File: src/rtl/rvv_push_packer_pkg.sv
// Shared lane-compaction helpers: mask popcount, per-lane output rank and FIFO space decode.
// Functions work on a mask widened to MAX_LANES so any legal lane count can reuse them.
package rvv_push_packer_pkg;

    localparam int MAX_LANES  = 8;
    localparam int LANE_CNT_W = 4;

    function automatic logic [LANE_CNT_W-1:0] lane_popcount(input logic [MAX_LANES-1:0] mask);
        logic [LANE_CNT_W-1:0] c;
        c = '0;
        for (int i = 0; i < MAX_LANES; i++) begin
            c = c + {{(LANE_CNT_W-1){1'b0}}, mask[i]};
        end
        return c;
    endfunction

    // Prefix sum of the mask below 'lane': the slot a valid lane lands in after compaction.
    function automatic logic [LANE_CNT_W-1:0] lane_rank(input logic [MAX_LANES-1:0] mask,
                                                       input int lane);
        logic [LANE_CNT_W-1:0] c;
        c = '0;
        for (int i = 0; i < MAX_LANES; i++) begin
            if (i < lane) begin
                c = c + {{(LANE_CNT_W-1){1'b0}}, mask[i]};
            end
        end
        return c;
    endfunction

    function automatic logic [1:0] fifo_space(input logic full, input logic one_left);
        logic [1:0] s;
        if (full) begin
            s = 2'd0;
        end else if (one_left) begin
            s = 2'd1;
        end else begin
            s = 2'd2;
        end
        return s;
    endfunction

endpackage

File: src/rtl/rvv_push_packer_if.sv
// Lane-group input handshake plus the dual-push write port of the downstream 2W/2R FIFO.
interface rvv_push_packer_if #(
    parameter int DWIDTH = 32,
    parameter int LANES  = 4
);
    logic                      in_valid;
    logic                      in_ready;
    logic [LANES-1:0]          in_mask;
    logic [LANES*DWIDTH-1:0]   in_data;
    logic                      push0;
    logic [DWIDTH-1:0]         inData0;
    logic                      push1;
    logic [DWIDTH-1:0]         inData1;
    logic                      fifo_full;
    logic                      fifo_1left_to_full;

    modport master (
        input  in_valid, in_mask, in_data, fifo_full, fifo_1left_to_full,
        output in_ready, push0, inData0, push1, inData1
    );

    modport slave (
        output in_valid, in_mask, in_data, fifo_full, fifo_1left_to_full,
        input  in_ready, push0, inData0, push1, inData1
    );
endinterface

File: src/rtl/rvv_push_packer_lane_compactor.sv
// Combinational lane compactor: valid lanes moved to the low slots in ascending lane order.
module rvv_lane_compactor
    import rvv_push_packer_pkg::*;
#(
    parameter int DWIDTH = 32,
    parameter int LANES  = 4,
    parameter int CNTW   = $clog2(LANES + 1)
) (
    input  logic [LANES-1:0]        mask,
    input  logic [LANES*DWIDTH-1:0] data,
    output logic [LANES*DWIDTH-1:0] packed_data,
    output logic [CNTW-1:0]         count
);

    logic [MAX_LANES-1:0] mask_ext;

    always_comb begin
        mask_ext              = '0;
        mask_ext[LANES-1:0]   = mask;
        packed_data           = '0;
        for (int j = 0; j < LANES; j++) begin
            for (int i = 0; i < LANES; i++) begin
                if (mask[i] && (lane_rank(mask_ext, i) == LANE_CNT_W'(j))) begin
                    packed_data[j*DWIDTH +: DWIDTH] = data[i*DWIDTH +: DWIDTH];
                end
            end
        end
        count = CNTW'(lane_popcount(mask_ext));
    end

endmodule

File: src/rtl/rvv_push_packer.sv
// Packs masked lane groups and drains them as up to two in-order FIFO writes per cycle.
// A new group is taken in the same cycle the last residue element leaves.
module rvv_push_packer
    import rvv_push_packer_pkg::*;
#(
    parameter int DWIDTH = 32,
    parameter int LANES  = 4,
    parameter int CNTW   = $clog2(LANES + 1)
) (
    input  logic               clk,
    input  logic               rst,
    rvv_push_packer_if.master  bus,
    output logic               busy
);

    logic [DWIDTH-1:0]         data_q [LANES];
    logic [DWIDTH-1:0]         data_d [LANES];
    logic [CNTW-1:0]           cnt_q, cnt_d;
    logic [CNTW-1:0]           rd_q, rd_d;
    logic [CNTW-1:0]           rd_p1;
    logic [CNTW-1:0]           n_w;
    logic [1:0]                space;
    logic [1:0]                n;
    logic                      accept;
    logic                      ready;
    logic [DWIDTH-1:0]         out0, out1;
    logic [LANES*DWIDTH-1:0]   packed_data;
    logic [CNTW-1:0]           packed_cnt;

    rvv_lane_compactor #(
        .DWIDTH (DWIDTH),
        .LANES  (LANES),
        .CNTW   (CNTW)
    ) u_compactor (
        .mask        (bus.in_mask),
        .data        (bus.in_data),
        .packed_data (packed_data),
        .count       (packed_cnt)
    );

    // Drain count is held at zero during reset so the discarded residue never reaches the FIFO.
    always_comb begin
        space = fifo_space(bus.fifo_full, bus.fifo_1left_to_full);
        n     = 2'd2;
        if (space < n) begin
            n = space;
        end
        if (cnt_q < CNTW'(n)) begin
            n = cnt_q[1:0];
        end
        if (rst) begin
            n = 2'd0;
        end
        n_w    = CNTW'(n);
        ready  = (cnt_q == n_w);
        accept = bus.in_valid && ready;
        rd_p1  = rd_q + CNTW'(1);

        out0 = '0;
        out1 = '0;
        for (int i = 0; i < LANES; i++) begin
            if (CNTW'(i) == rd_q) begin
                out0 = data_q[i];
            end
            if (CNTW'(i) == rd_p1) begin
                out1 = data_q[i];
            end
        end

        cnt_d  = cnt_q - n_w;
        rd_d   = rd_q + n_w;
        data_d = data_q;
        if (accept) begin
            cnt_d = packed_cnt;
            rd_d  = '0;
            for (int i = 0; i < LANES; i++) begin
                data_d[i] = packed_data[i*DWIDTH +: DWIDTH];
            end
        end
    end

    always_ff @(posedge clk) begin
        if (rst) begin
            cnt_q <= '0;
            rd_q  <= '0;
        end else begin
            cnt_q <= cnt_d;
            rd_q  <= rd_d;
        end
    end

    always_ff @(posedge clk) begin
        data_q <= data_d;
    end

    assign bus.push0    = (n != 2'd0);
    assign bus.push1    = (n == 2'd2);
    assign bus.inData0  = out0;
    assign bus.inData1  = out1;
    assign bus.in_ready = ready;
    assign busy         = (cnt_q != '0);

`ifdef ASSERT_ON
    always_ff @(posedge clk) begin
        if (!rst) begin
            assert (!bus.push1 || bus.push0);
            assert (cnt_q <= CNTW'(LANES));
            assert (!accept || (cnt_q == n_w));
        end
    end
`endif

endmodule

File: src/flat_wrapper.sv
// flat-port wrapper written by rule: the top's interface ports become plain ports
module rvv_push_packer_flat import rvv_push_packer_pkg::*;
#(
    parameter int DWIDTH = 32,
    parameter int LANES  = 4,
    parameter int CNTW   = $clog2(LANES + 1)
)
  (clk, rst, busy, bus_in_valid, bus_in_mask, bus_in_data, bus_fifo_full, bus_fifo_1left_to_full, bus_in_ready, bus_push0, bus_inData0, bus_push1, bus_inData1);
  rvv_push_packer_if #(.DWIDTH(DWIDTH), .LANES(LANES)) bus_i ();
  input  logic clk;
  input  logic rst;
  output logic busy;
  input wire logic [$bits(bus_i.in_valid)-1:0] bus_in_valid;
  input wire logic [$bits(bus_i.in_mask)-1:0] bus_in_mask;
  input wire logic [$bits(bus_i.in_data)-1:0] bus_in_data;
  input wire logic [$bits(bus_i.fifo_full)-1:0] bus_fifo_full;
  input wire logic [$bits(bus_i.fifo_1left_to_full)-1:0] bus_fifo_1left_to_full;
  output wire logic [$bits(bus_i.in_ready)-1:0] bus_in_ready;
  output wire logic [$bits(bus_i.push0)-1:0] bus_push0;
  output wire logic [$bits(bus_i.inData0)-1:0] bus_inData0;
  output wire logic [$bits(bus_i.push1)-1:0] bus_push1;
  output wire logic [$bits(bus_i.inData1)-1:0] bus_inData1;
  assign bus_i.in_valid = bus_in_valid;
  assign bus_i.in_mask = bus_in_mask;
  assign bus_i.in_data = bus_in_data;
  assign bus_i.fifo_full = bus_fifo_full;
  assign bus_i.fifo_1left_to_full = bus_fifo_1left_to_full;
  assign bus_in_ready = bus_i.in_ready;
  assign bus_push0 = bus_i.push0;
  assign bus_inData0 = bus_i.inData0;
  assign bus_push1 = bus_i.push1;
  assign bus_inData1 = bus_i.inData1;
  rvv_push_packer #(.DWIDTH(DWIDTH), .LANES(LANES), .CNTW(CNTW)) u_core (.clk(clk), .rst(rst), .bus(bus_i), .busy(busy));
endmodule
File: config.mk
export PLATFORM = ihp-sg13g2
export DESIGN_NAME = rvv_push_packer_flat
export DESIGN_NICKNAME = d
export VERILOG_FILES = /design/src/rtl/rvv_push_packer_pkg.sv /design/src/rtl/rvv_push_packer_if.sv /design/src/rtl/rvv_push_packer_lane_compactor.sv /design/src/rtl/rvv_push_packer.sv /design/src/flat_wrapper.sv
export SDC_FILE = /design/constraint.sdc
export NUM_CORES = 1
export LEC_CHECK = 0
export BUFFER_PORTS_ARGS = -buffer_cell sg13g2_buf_2
export CAP_MARGIN = 20
export CORE_UTILIZATION = 57
export CTS_CLUSTER_DIAMETER = 40
export DETAILED_ROUTE_END_ITERATION = 16
export PLACE_DENSITY = 0.83
export SKIP_CTS_REPAIR_TIMING = 1
export SYNTH_ARGS = -nofsm -noshare
export SYNTH_HDL_FRONTEND = slang
export SYNTH_SLANG_ARGS = --single-unit
File: constraint.sdc
create_clock -name clk -period 1.35 [get_ports clk]
set_input_delay 0.27 -clock clk [delete_from_list [all_inputs] [get_ports clk]]
set_output_delay 0.27 -clock clk [all_outputs]
set_load 0.01 [all_outputs]
==> reports/metrics.cfg, run 1 <==
[drt]
wl_per_cell_microns = 31.4
drtIter0Drc = 870
post-route-drc-count = 0
dr_total_vias = 10000
ant_nets = 0
firstDrtPassIters = 5
avgViaCountPerCell = 6.67
drt-total-wl_microns = 47100

[min_path]
min_path_type = in -> reg
hold_depth = 3

[timing]
drv_fanout = 1
fin_crit_sh_pct = 123
drv_slew = 0
fin_crit_ns = 1.66
setup_viol = 65
hold_viol = 0
rsz0062_at_grt = yes
hold_ws_ns = 0.183
final.setup_skew_ns = 0.00877
worstMarginPinSlew_ns = 0.244
fmax_mhz = 601
fin_tns_setup_ns = -14.91
slew_headroom_pct = 90.3
worst_slack_ns = -0.313

[clock_tree]
cts_root_buffer = buf_8
cts_tree = done
clk_latency_ns = 0.37
cts_buffers = 49
cts_max_level = 5
cts.sinks = 134
clock_tree.buffer_depth = 3
clkSlewWorstSetupHoldPaths_ns = 0.02

[cells_and_area]
multiInputGateArea_sq_mm = 0.00829
layout-drive-gt1-share_pct = 26.8
fill_cells = 1084
antenna_cells = 0
areaGrowthSynthToFinish_pct = 38.0
area.sequential_sq_mm = 0.00658
design_area_sq_mm = 0.0225
finalNetCount = 1634

[floorplan]
fp.dieH_microns = 204
die_x_microns = 204
num_rows = 44
start_util_pct = 58.1
n_tap_cell = 0
dieArea_sq_mm = 0.0416
coreArea_sq_mm = 0.0280
io_pins = 205

[worst_setup_path]
worstPathArrival_ns = 1.39
critPathCaptureType = output port
cp_cell_sequence = inv_2 -> nor3_2 -> buf_8 -> buf_16 -> buf_1 -> a22oi_1 -> nand2_2 -> buf_2
cpPeakStageDelay_ns = 0.20
reg2reg_depth = 8
crit_type = reg -> out
critical_path_required_ns = 1.08
crit_slowest_cell = dfrbpq_2
worst_setup_path_start_kind = flip-flop
crit_fanout = 7

[logic_synthesis]
synthesis.area_sq_mm = 0.0163
synth_seq_cells = 134
synth.distinct_cells = 30
yosysWarnings = 1
synth_top_flop_cell = dfrbpq_1
syn_inst = 1017
synth-seq-area-share_pct = 40.3
syn_area_per_cell_sq_um = 16.0

[placed_design]
io_buffers = 204
pre_cts_slack_ns = -0.0518
globalplace.congestion = 0.574
dp_hpwl_microns = 34900
placed_area_sq_mm = 0.0200

[grt]
grt_pass1_wl_microns = 67200
track_usage_pct = 14.1
gr-total-overflow = 0
grt_pass1_vias = 9457
antenna_found_initial = 0
grt_max_degree = 17

[outcome]
violations = fanout limit, setup timing
status = finished, violations left

[power_and_ir_drop]
ir_drop_mv = 8.23
power_leakage_nw = 568
cellPowerDensity_mw_per_mm2 = 642

[run]
drv_cap = 0

==> state kept, by name, summed over array words and instances, names as in the netlist <==
signal	flops
u_core.data_q	128
u_core.cnt_q	3
u_core.rd_q	3
==> cell type report <==
class	instances	area share, %
clock inverters	6	0.145
inverters	40	0.986
flip-flops and latches	134	29.3
repair buffers	403	21.6
tie cells	134	4.33
multi-input cells	735	36.9
clock buffers	49	6.70
==> layer usage <==
layer   wire length (microns)  vias to the layer above  part of all wire [%]  global-route usage [%]
Metal3                  19700                      755                    42                    21.4
Metal5                    102                        -                  0.22                       0
Metal2                  22700                     4598                    48                    35.4
Metal1                      -                     4648                     -                       -
Metal4                   4560                        6                   9.7                   0.974
==> stage by stage <==
| step | util [%] | std cells | power (W) |
|---|---|---|---|
| after floorplan | - | 1150 | 0.00806 |
| final | 80.1 | 1501 | 0.0144 |
| after global routing | 80.1 | 1501 | 0.0148 |
| after detailed placement | 71.4 | 1423 | 0.00917 |
| after global placement | 71.4 | 1423 | 0.00908 |
| after CTS | 76.9 | 1478 | 0.0142 |
==> report_power, final <==
group / internal, W / total [W] / switching, W
Clock: 0.00352 / 0.00502 / 0.00150
Combinational: 0.00149 / 0.00282 / 0.00133
Sequential: 0.00621 / 0.00657 / 0.000361
==> kinds of logic after synthesis <==
family	count (synthesis)	synth area share, %
AO/OA/AOI/OAI	280	18.0
AND/OR/NAND/NOR	322	17.6
flip-flops	134	40.3
buffers and inverters	147	9.22
multiplexers	129	14.4
XOR/XNOR	4	0.357
other	1	0.0446
==> path summary, 6_finish.rpt <==
path	end	start	slack, ns
worst min-delay path	u_core.data_q[13]	bus_in_data[109]	0.18
worst max register to register	u_core.data_q[91]	u_core.cnt_q[0]	0.03
worst max-delay path	bus_inData1[0]	u_core.rd_q[0]	-0.31
worst min register to register	u_core.data_q[26]	u_core.data_q[26]	0.33
==> synth_stat cells, drive strengths merged, types with 3 or more instances <==
cell | n | share of area, %
buf | 107 | 7.9
nor2 | 6 | 0.33
o21ai | 74 | 4.1
a21oi | 6 | 0.33
nor2b | 9 | 0.50
nand2 | 97 | 4.3
and3 | 3 | 0.23
and2 | 71 | 4.0
a221oi | 8 | 0.71
a22oi | 188 | 13
a21o | 4 | 0.31
nand3 | 91 | 5.1
nand3b | 27 | 2.1
xor2 | 3 | 0.27
inv | 40 | 1.3
mux2 | 129 | 14
nor3 | 8 | 0.45
dfrbpq | 134 | 40
==> worst max-delay path, delay by kind of cell, from the launching register on <==
family                 cells  cell delay [ns]
AND/OR/NAND/NOR            2             0.25
flip-flops                 1             0.20
buffers and inverters      5             0.44
AO/OA/AOI/OAI              1             0.12
==> cells in the final DEF, fill, tap and decap left out, types with 74 or more instances in the layout <==
cell	synthesis	final
buf_2	15	240
a22oi_1	188	188
tiehi	1	134
mux2_1	129	129
dfrbpq_1	134	128
buf_8	1	93
nand3_1	91	91
nand2_1	97	86
buf_1	74	78
o21ai_1	74	74
Power figures use the tool's default switching activity.
==> inputs of run 2 (changes only) <==
--- a/config.mk
+++ b/config.mk
@@ -10,7 +10,7 @@
 export CORE_UTILIZATION = 57
 export CTS_CLUSTER_DIAMETER = 40
 export DETAILED_ROUTE_END_ITERATION = 16
-export PLACE_DENSITY = 0.83
+export PLACE_DENSITY_LB_ADDON = 0.15
 export SKIP_CTS_REPAIR_TIMING = 1
 export SYNTH_ARGS = -nofsm -noshare
 export SYNTH_HDL_FRONTEND = slang
==> run 2 against run 1 <==
Net effect: the flow still finishes with violations (fanout limit, setup timing); maximum frequency rose by 3.4%; non-clock buffer count rose by 5; sequential power about the same; largest power group unchanged.
==> reports/metrics.cfg, run 2 (same netlist as run 1, synthesis figures left out) <==
[drt]
wl_per_cell_microns = 30.4
wl_metal4_microns = 3580
wl_metal3_microns = 19500
metal2_length_microns = 22500
ant_nets = 0
dr_total_vias = 9720
firstDrtPassIters = 5
dr.max_layer_used = Metal5
avgViaCountPerCell = 6.45
drtIter0Drc = 653
drt-total-wl_microns = 45700
post-route-drc-count = 0

[timing]
fin_crit_sh_pct = 119
setup_viol = 65
fin_crit_ns = 1.61
worst_slack_ns = -0.258
fmax_mhz = 622
drv_slew = 0
hold_viol = 0
final.setup_skew_ns = 0.00776
drv_fanout = 1
worstMarginPinSlew_ns = 0.239
slew_headroom_pct = 90.5
rsz0062_at_grt = yes

[clock_tree]
cts.sinks = 134
cts_buffers = 49
clkSlewWorstSetupHoldPaths_ns = 0.03
cts_root_buffer = buf_8
cts_tree = done
clock_tree.buffer_depth = 3
cts_max_level = 5
clk_latency_ns = 0.37

[floorplan]
die_x_microns = 204
start_util_pct = 58.1
num_rows = 44
fp.dieH_microns = 204
io_pins = 205
n_tap_cell = 0
coreArea_sq_mm = 0.0280
dieArea_sq_mm = 0.0416

[worst_setup_path]
crit_type = reg -> out
crit_slowest_cell = dfrbpq_2
cpPeakStageDelay_ns = 0.23
worst_setup_path_start_kind = flip-flop
cpLargestDelayFamily = buffers and inverters
critPathCaptureType = output port
worstPathArrival_ns = 1.34
crit_buf_inv = 4
ff2ff_setup_slack_ns = 0.03
crit_fanout = 8
critical_path_required_ns = 1.08
cpMostUsedCell = buf_2
cp_cell_sequence = inv_4 -> nor3_2 -> buf_8 -> buf_2 -> a22oi_1 -> nand2_1 -> buf_2

[outcome]
status = finished, violations left
violations = fanout limit, setup timing

[cells_and_area]
layout-drive-gt1-share_pct = 26.4
top_regs = u_core.data_q x128, u_core.cnt_q x3, u_core.rd_q x3
antenna_cells = 0
largest-register = u_core.data_q
areaGrowthSynthToFinish_pct = 36.6
largest_reg_flops = 128
fin_cells = 1506
mostFrequentLayoutCell = buf_2
mostFrequentLayoutCells = 255 x buf_2, 188 x a22oi_1, 134 x tiehi, 129 x mux2_1, 129 x dfrbpq_1
post-route-util_pct = 79.4
finalNetCount = 1639

[power_and_ir_drop]
power_leakage_nw = 559
cellPowerDensity_mw_per_mm2 = 643
ir_drop_mv = 15.6

[grt]
antenna_found_initial = 0
track_usage_pct = 13.9
gr-total-overflow = 0
grt_max_degree = 17
grt_pass1_wl_microns = 66700
grt_pass1_vias = 9415

[placed_design]
io_buffers = 204
place_inst = 1432
dp_hpwl_microns = 34900
globalplace.congestion = 0.552

[min_path]
min_path_type = in -> reg

[run]
drv_cap = 0

[run 2: final cells by class]
| type | count | area, sq um |
|---|---|---|
| Clock buffer | 49 | 1500 |
| Multi-Input combinational cell | 735 | 8260 |
| Fill cell | 1164 | 5780 |
| Inverter | 40 | 225 |
| Sequential cell | 134 | 6570 |
| Tie cell | 134 | 973 |
| Timing Repair Buffer | 408 | 4670 |
| Clock inverter | 6 | 32.7 |
[run 2: worst paths after layout]
kind,startpoint,to,depth (start not counted)
worst max-delay path,u_core.rd_q[0],bus_inData1[28],7
worst min register to register,u_core.data_q[19],u_core.data_q[19],1
worst max register to register,u_core.cnt_q[0],u_core.data_q[38],8
worst min-delay path,rst,u_core.cnt_q[0],3
[run 2: power breakdown]
| part | switching, W | total, W | internal [W] |
|---|---|---|---|
| combinational | 0.00127 | 0.00269 | 0.00141 |
| clock | 0.00152 | 0.00504 | 0.00352 |
| sequential | 0.000366 | 0.00657 | 0.00621 |
[run 2: per-layer routing]
| metal | global-route usage [%] | up-vias |
|---|---|---|
| Metal1 | - | 4668 |
| Metal2 | 34.9 | 4505 |
| Metal3 | 21.7 | 534 |
| Metal4 | 0.632 | 13 |
| Metal5 | 0 | - |
[run 2: worst register-to-register path, stage by stage, from the launching register on]
cell and delay [ns]:
dfrbpq_1 0.22, nor4_1 0.18, a221oi_1 0.12, buf_1 0.10
nor2_2 0.10, buf_8 0.12, buf_8 0.09, buf_8 0.09
mux2_1 0.18
[run 2: through the flow]
| stage | hold slack, ns | power (W) | setup WS [ns] | setup TNS (ns) | instance area [sq um] |
|---|---|---|---|---|---|
| floorplan | 0.310 | 0.00806 | 0.102 | 0 | 17200 |
| detailed placement | 0.324 | 0.00913 | -0.0351 | -0.366 | 19800 |
| global route | 0.0952 | 0.0147 | -0.350 | -22.54 | 22200 |
| finish | 0.110 | 0.0143 | -0.258 | -14.10 | 22200 |
| global placement | 0.322 | 0.00907 | -0.0181 | -0.211 | 19800 |
| CTS | 0.0914 | 0.0141 | -0.396 | -21.72 | 21400 |
==> inputs of run 3 (changes only) <==
--- a/config.mk
+++ b/config.mk
@@ -7,7 +7,8 @@
 export LEC_CHECK = 0
 export BUFFER_PORTS_ARGS = -buffer_cell sg13g2_buf_2
 export CAP_MARGIN = 20
-export CORE_UTILIZATION = 57
+export CORE_MARGIN = 22
+export CORE_UTILIZATION = 60
 export CTS_CLUSTER_DIAMETER = 40
 export DETAILED_ROUTE_END_ITERATION = 16
 export PLACE_DENSITY_LB_ADDON = 0.15
==> constraint.sdc (replaced) <==
create_clock -name clk -period 2 [get_ports clk]
set_input_delay 0.4 -clock clk [delete_from_list [all_inputs] [get_ports clk]]
set_output_delay 0.4 -clock clk [all_outputs]
set_load 0.01 [all_outputs]
==> run 3 against run 2 <==
Net effect: the run ends with fanout limit unresolved; sequential power shrank 33%; critical path depth grew 1; die area grew 4.7%; clock power shrank 33%.
==> reports/metrics.cfg, run 3 (same netlist as run 1, synthesis figures left out) <==
[cells_and_area]
antenna_cells = 0
multiInputGateArea_sq_mm = 0.00822
largest-register = u_core.data_q
layout-drive-gt1-share_pct = 21.3
mostFrequentLayoutCells = 231 x buf_2, 188 x a22oi_1, 134 x tiehi, 132 x dfrbpq_1, 129 x mux2_1
design_area_sq_mm = 0.0208
area.sequential_sq_mm = 0.00657
fin_cells = 1451
top_regs = u_core.data_q x128, u_core.cnt_q x3, u_core.rd_q x3
finalNetCount = 1584
fill_cells = 1125
areaGrowthSynthToFinish_pct = 27.7
mostFrequentLayoutCell = buf_2
post-route-util_pct = 77.9
largest_reg_flops = 128

[drt]
drtIter0Drc = 793
dr_total_vias = 9342
ant_nets = 0
firstDrtPassIters = 4
avgViaCountPerCell = 6.44
drt-total-wl_microns = 44100
wl_per_cell_microns = 30.4
post-route-drc-count = 0

[outcome]
violations = fanout limit
status = finished, violations left

[worst_setup_path]
cpPeakStageDelay_ns = 0.23
crit_slowest_cell = dfrbpq_2
cp_cell_sequence = inv_1 -> nor3_2 -> buf_4 -> buf_1 -> buf_2 -> a22oi_1 -> nand2_1 -> buf_2
ff2ff_setup_slack_ns = 0.23
cpMostUsedCell = buf_2
crit_type = reg -> out
worstPathArrival_ns = 1.50
worst_setup_path_start_kind = flip-flop
crit_fanout = 7
critPathCaptureType = output port
critical_path_required_ns = 1.60

[timing]
final.setup_skew_ns = 0.00669
setup_viol = 0
drv_slew = 0
hold_ws_ns = 0.201
slew_headroom_pct = 79.7
fin_crit_ns = 1.90
fin_tns_setup_ns = 0
fmax_mhz = 525
drv_fanout = 1
fin_crit_sh_pct = 95.2
worstMarginPinSlew_ns = 0.510
hold_viol = 0

[clock_tree]
clk_latency_ns = 0.37
clkSlewWorstSetupHoldPaths_ns = 0.02
clock_tree.buffer_depth = 3
cts_buffers = 49
cts.sinks = 134
cts_max_level = 5
cts_tree = done
cts_root_buffer = buf_8

[power_and_ir_drop]
p_seq_share_pct = 46.4
p_sw_w = 0.00208
power_leakage_nw = 531
p_clk_share_pct = 35.7
intPower_w = 0.00743
p_sw_share_pct = 21.9
cellPowerDensity_mw_per_mm2 = 458
pwr-share-comb_pct = 17.9
ir_drop_mv = 20.1

[floorplan]
coreArea_sq_mm = 0.0267
start_util_pct = 61.0
die_x_microns = 209
n_tap_cell = 0
io_pins = 205
num_rows = 43
fp.dieH_microns = 209
dieArea_sq_mm = 0.0436

[min_path]
min_path_type = in -> reg

[grt]
antenna_found_initial = 0
track_usage_pct = 13.3
grt_pass1_vias = 9345
grt_max_degree = 17
gr-total-overflow = 0
grt_pass1_wl_microns = 65600

[placed_design]
dp_hpwl_microns = 34600
globalplace.congestion = 0.555
io_buffers = 204
place_inst = 1392
placed_area_sq_mm = 0.0192

[run]
drv_cap = 0

-- run 3: cell count changes in the layout (fill, tap and decap cells not counted), sizes merged --
cell / change
buf: -55
-- run 3: power groups by stage --
stage / clock network (W) / registers, W / logic (W)
after floorplan: 0 / 0.00435 / 0.00109
after global placement: 0 / 0.00442 / 0.00165
after detailed placement: 0 / 0.00444 / 0.00168
after CTS: 0.00339 / 0.00441 / 0.00169
after global routing: 0.00353 / 0.00445 / 0.00184
final: 0.00340 / 0.00441 / 0.00170
-- run 3: final cells by class --
type,count,area share [%]
sequential,134,31.6
clock inverter,6,0.157
timing repair buffer,353,15.7
multi-input combinational,735,39.6
inverter,40,1.05
clock buffer,49,7.24
tie,134,4.68
-- run 3: worst max-delay path, delay by kind of cell, from the launching register on --
family | cells | cell delay, ns
buffers and inverters | 5 | 0.61
flip-flops | 1 | 0.23
AND/OR/NAND/NOR | 2 | 0.21
AO/OA/AOI/OAI | 1 | 0.08
-- run 3: final timing paths --
check | from | endpoint | cells after the start
setup / recovery | u_core.rd_q[1] | bus_inData1[24] | 8
hold / removal | rst | u_core.cnt_q[0] | 2
setup reg to reg | u_core.cnt_q[2] | u_core.data_q[54] | 7
hold reg to reg | u_core.data_q[36] | u_core.data_q[36] | 1
-- run 3: metrics by stage --
| step | setup WS [ns] | total power (W) |
|---|---|---|
| after floorplan | 0.622 | 0.00544 |
| after global placement | 0.269 | 0.00607 |
| after detailed placement | -0.0326 | 0.00611 |
| after CTS | -0.0635 | 0.00949 |
| after global routing | -0.0385 | 0.00981 |
| final | 0.0953 | 0.00951 |
-- run 3: layer usage --
layer,up-vias,share of wire [%],GRT usage [%],wire [microns]
Metal1,4564,-,-,-
Metal2,4258,47,32.6,21000
Metal3,507,45,21.3,19900
Metal4,13,7.2,0.651,3160
Metal5,-,0.20,0.0163,89
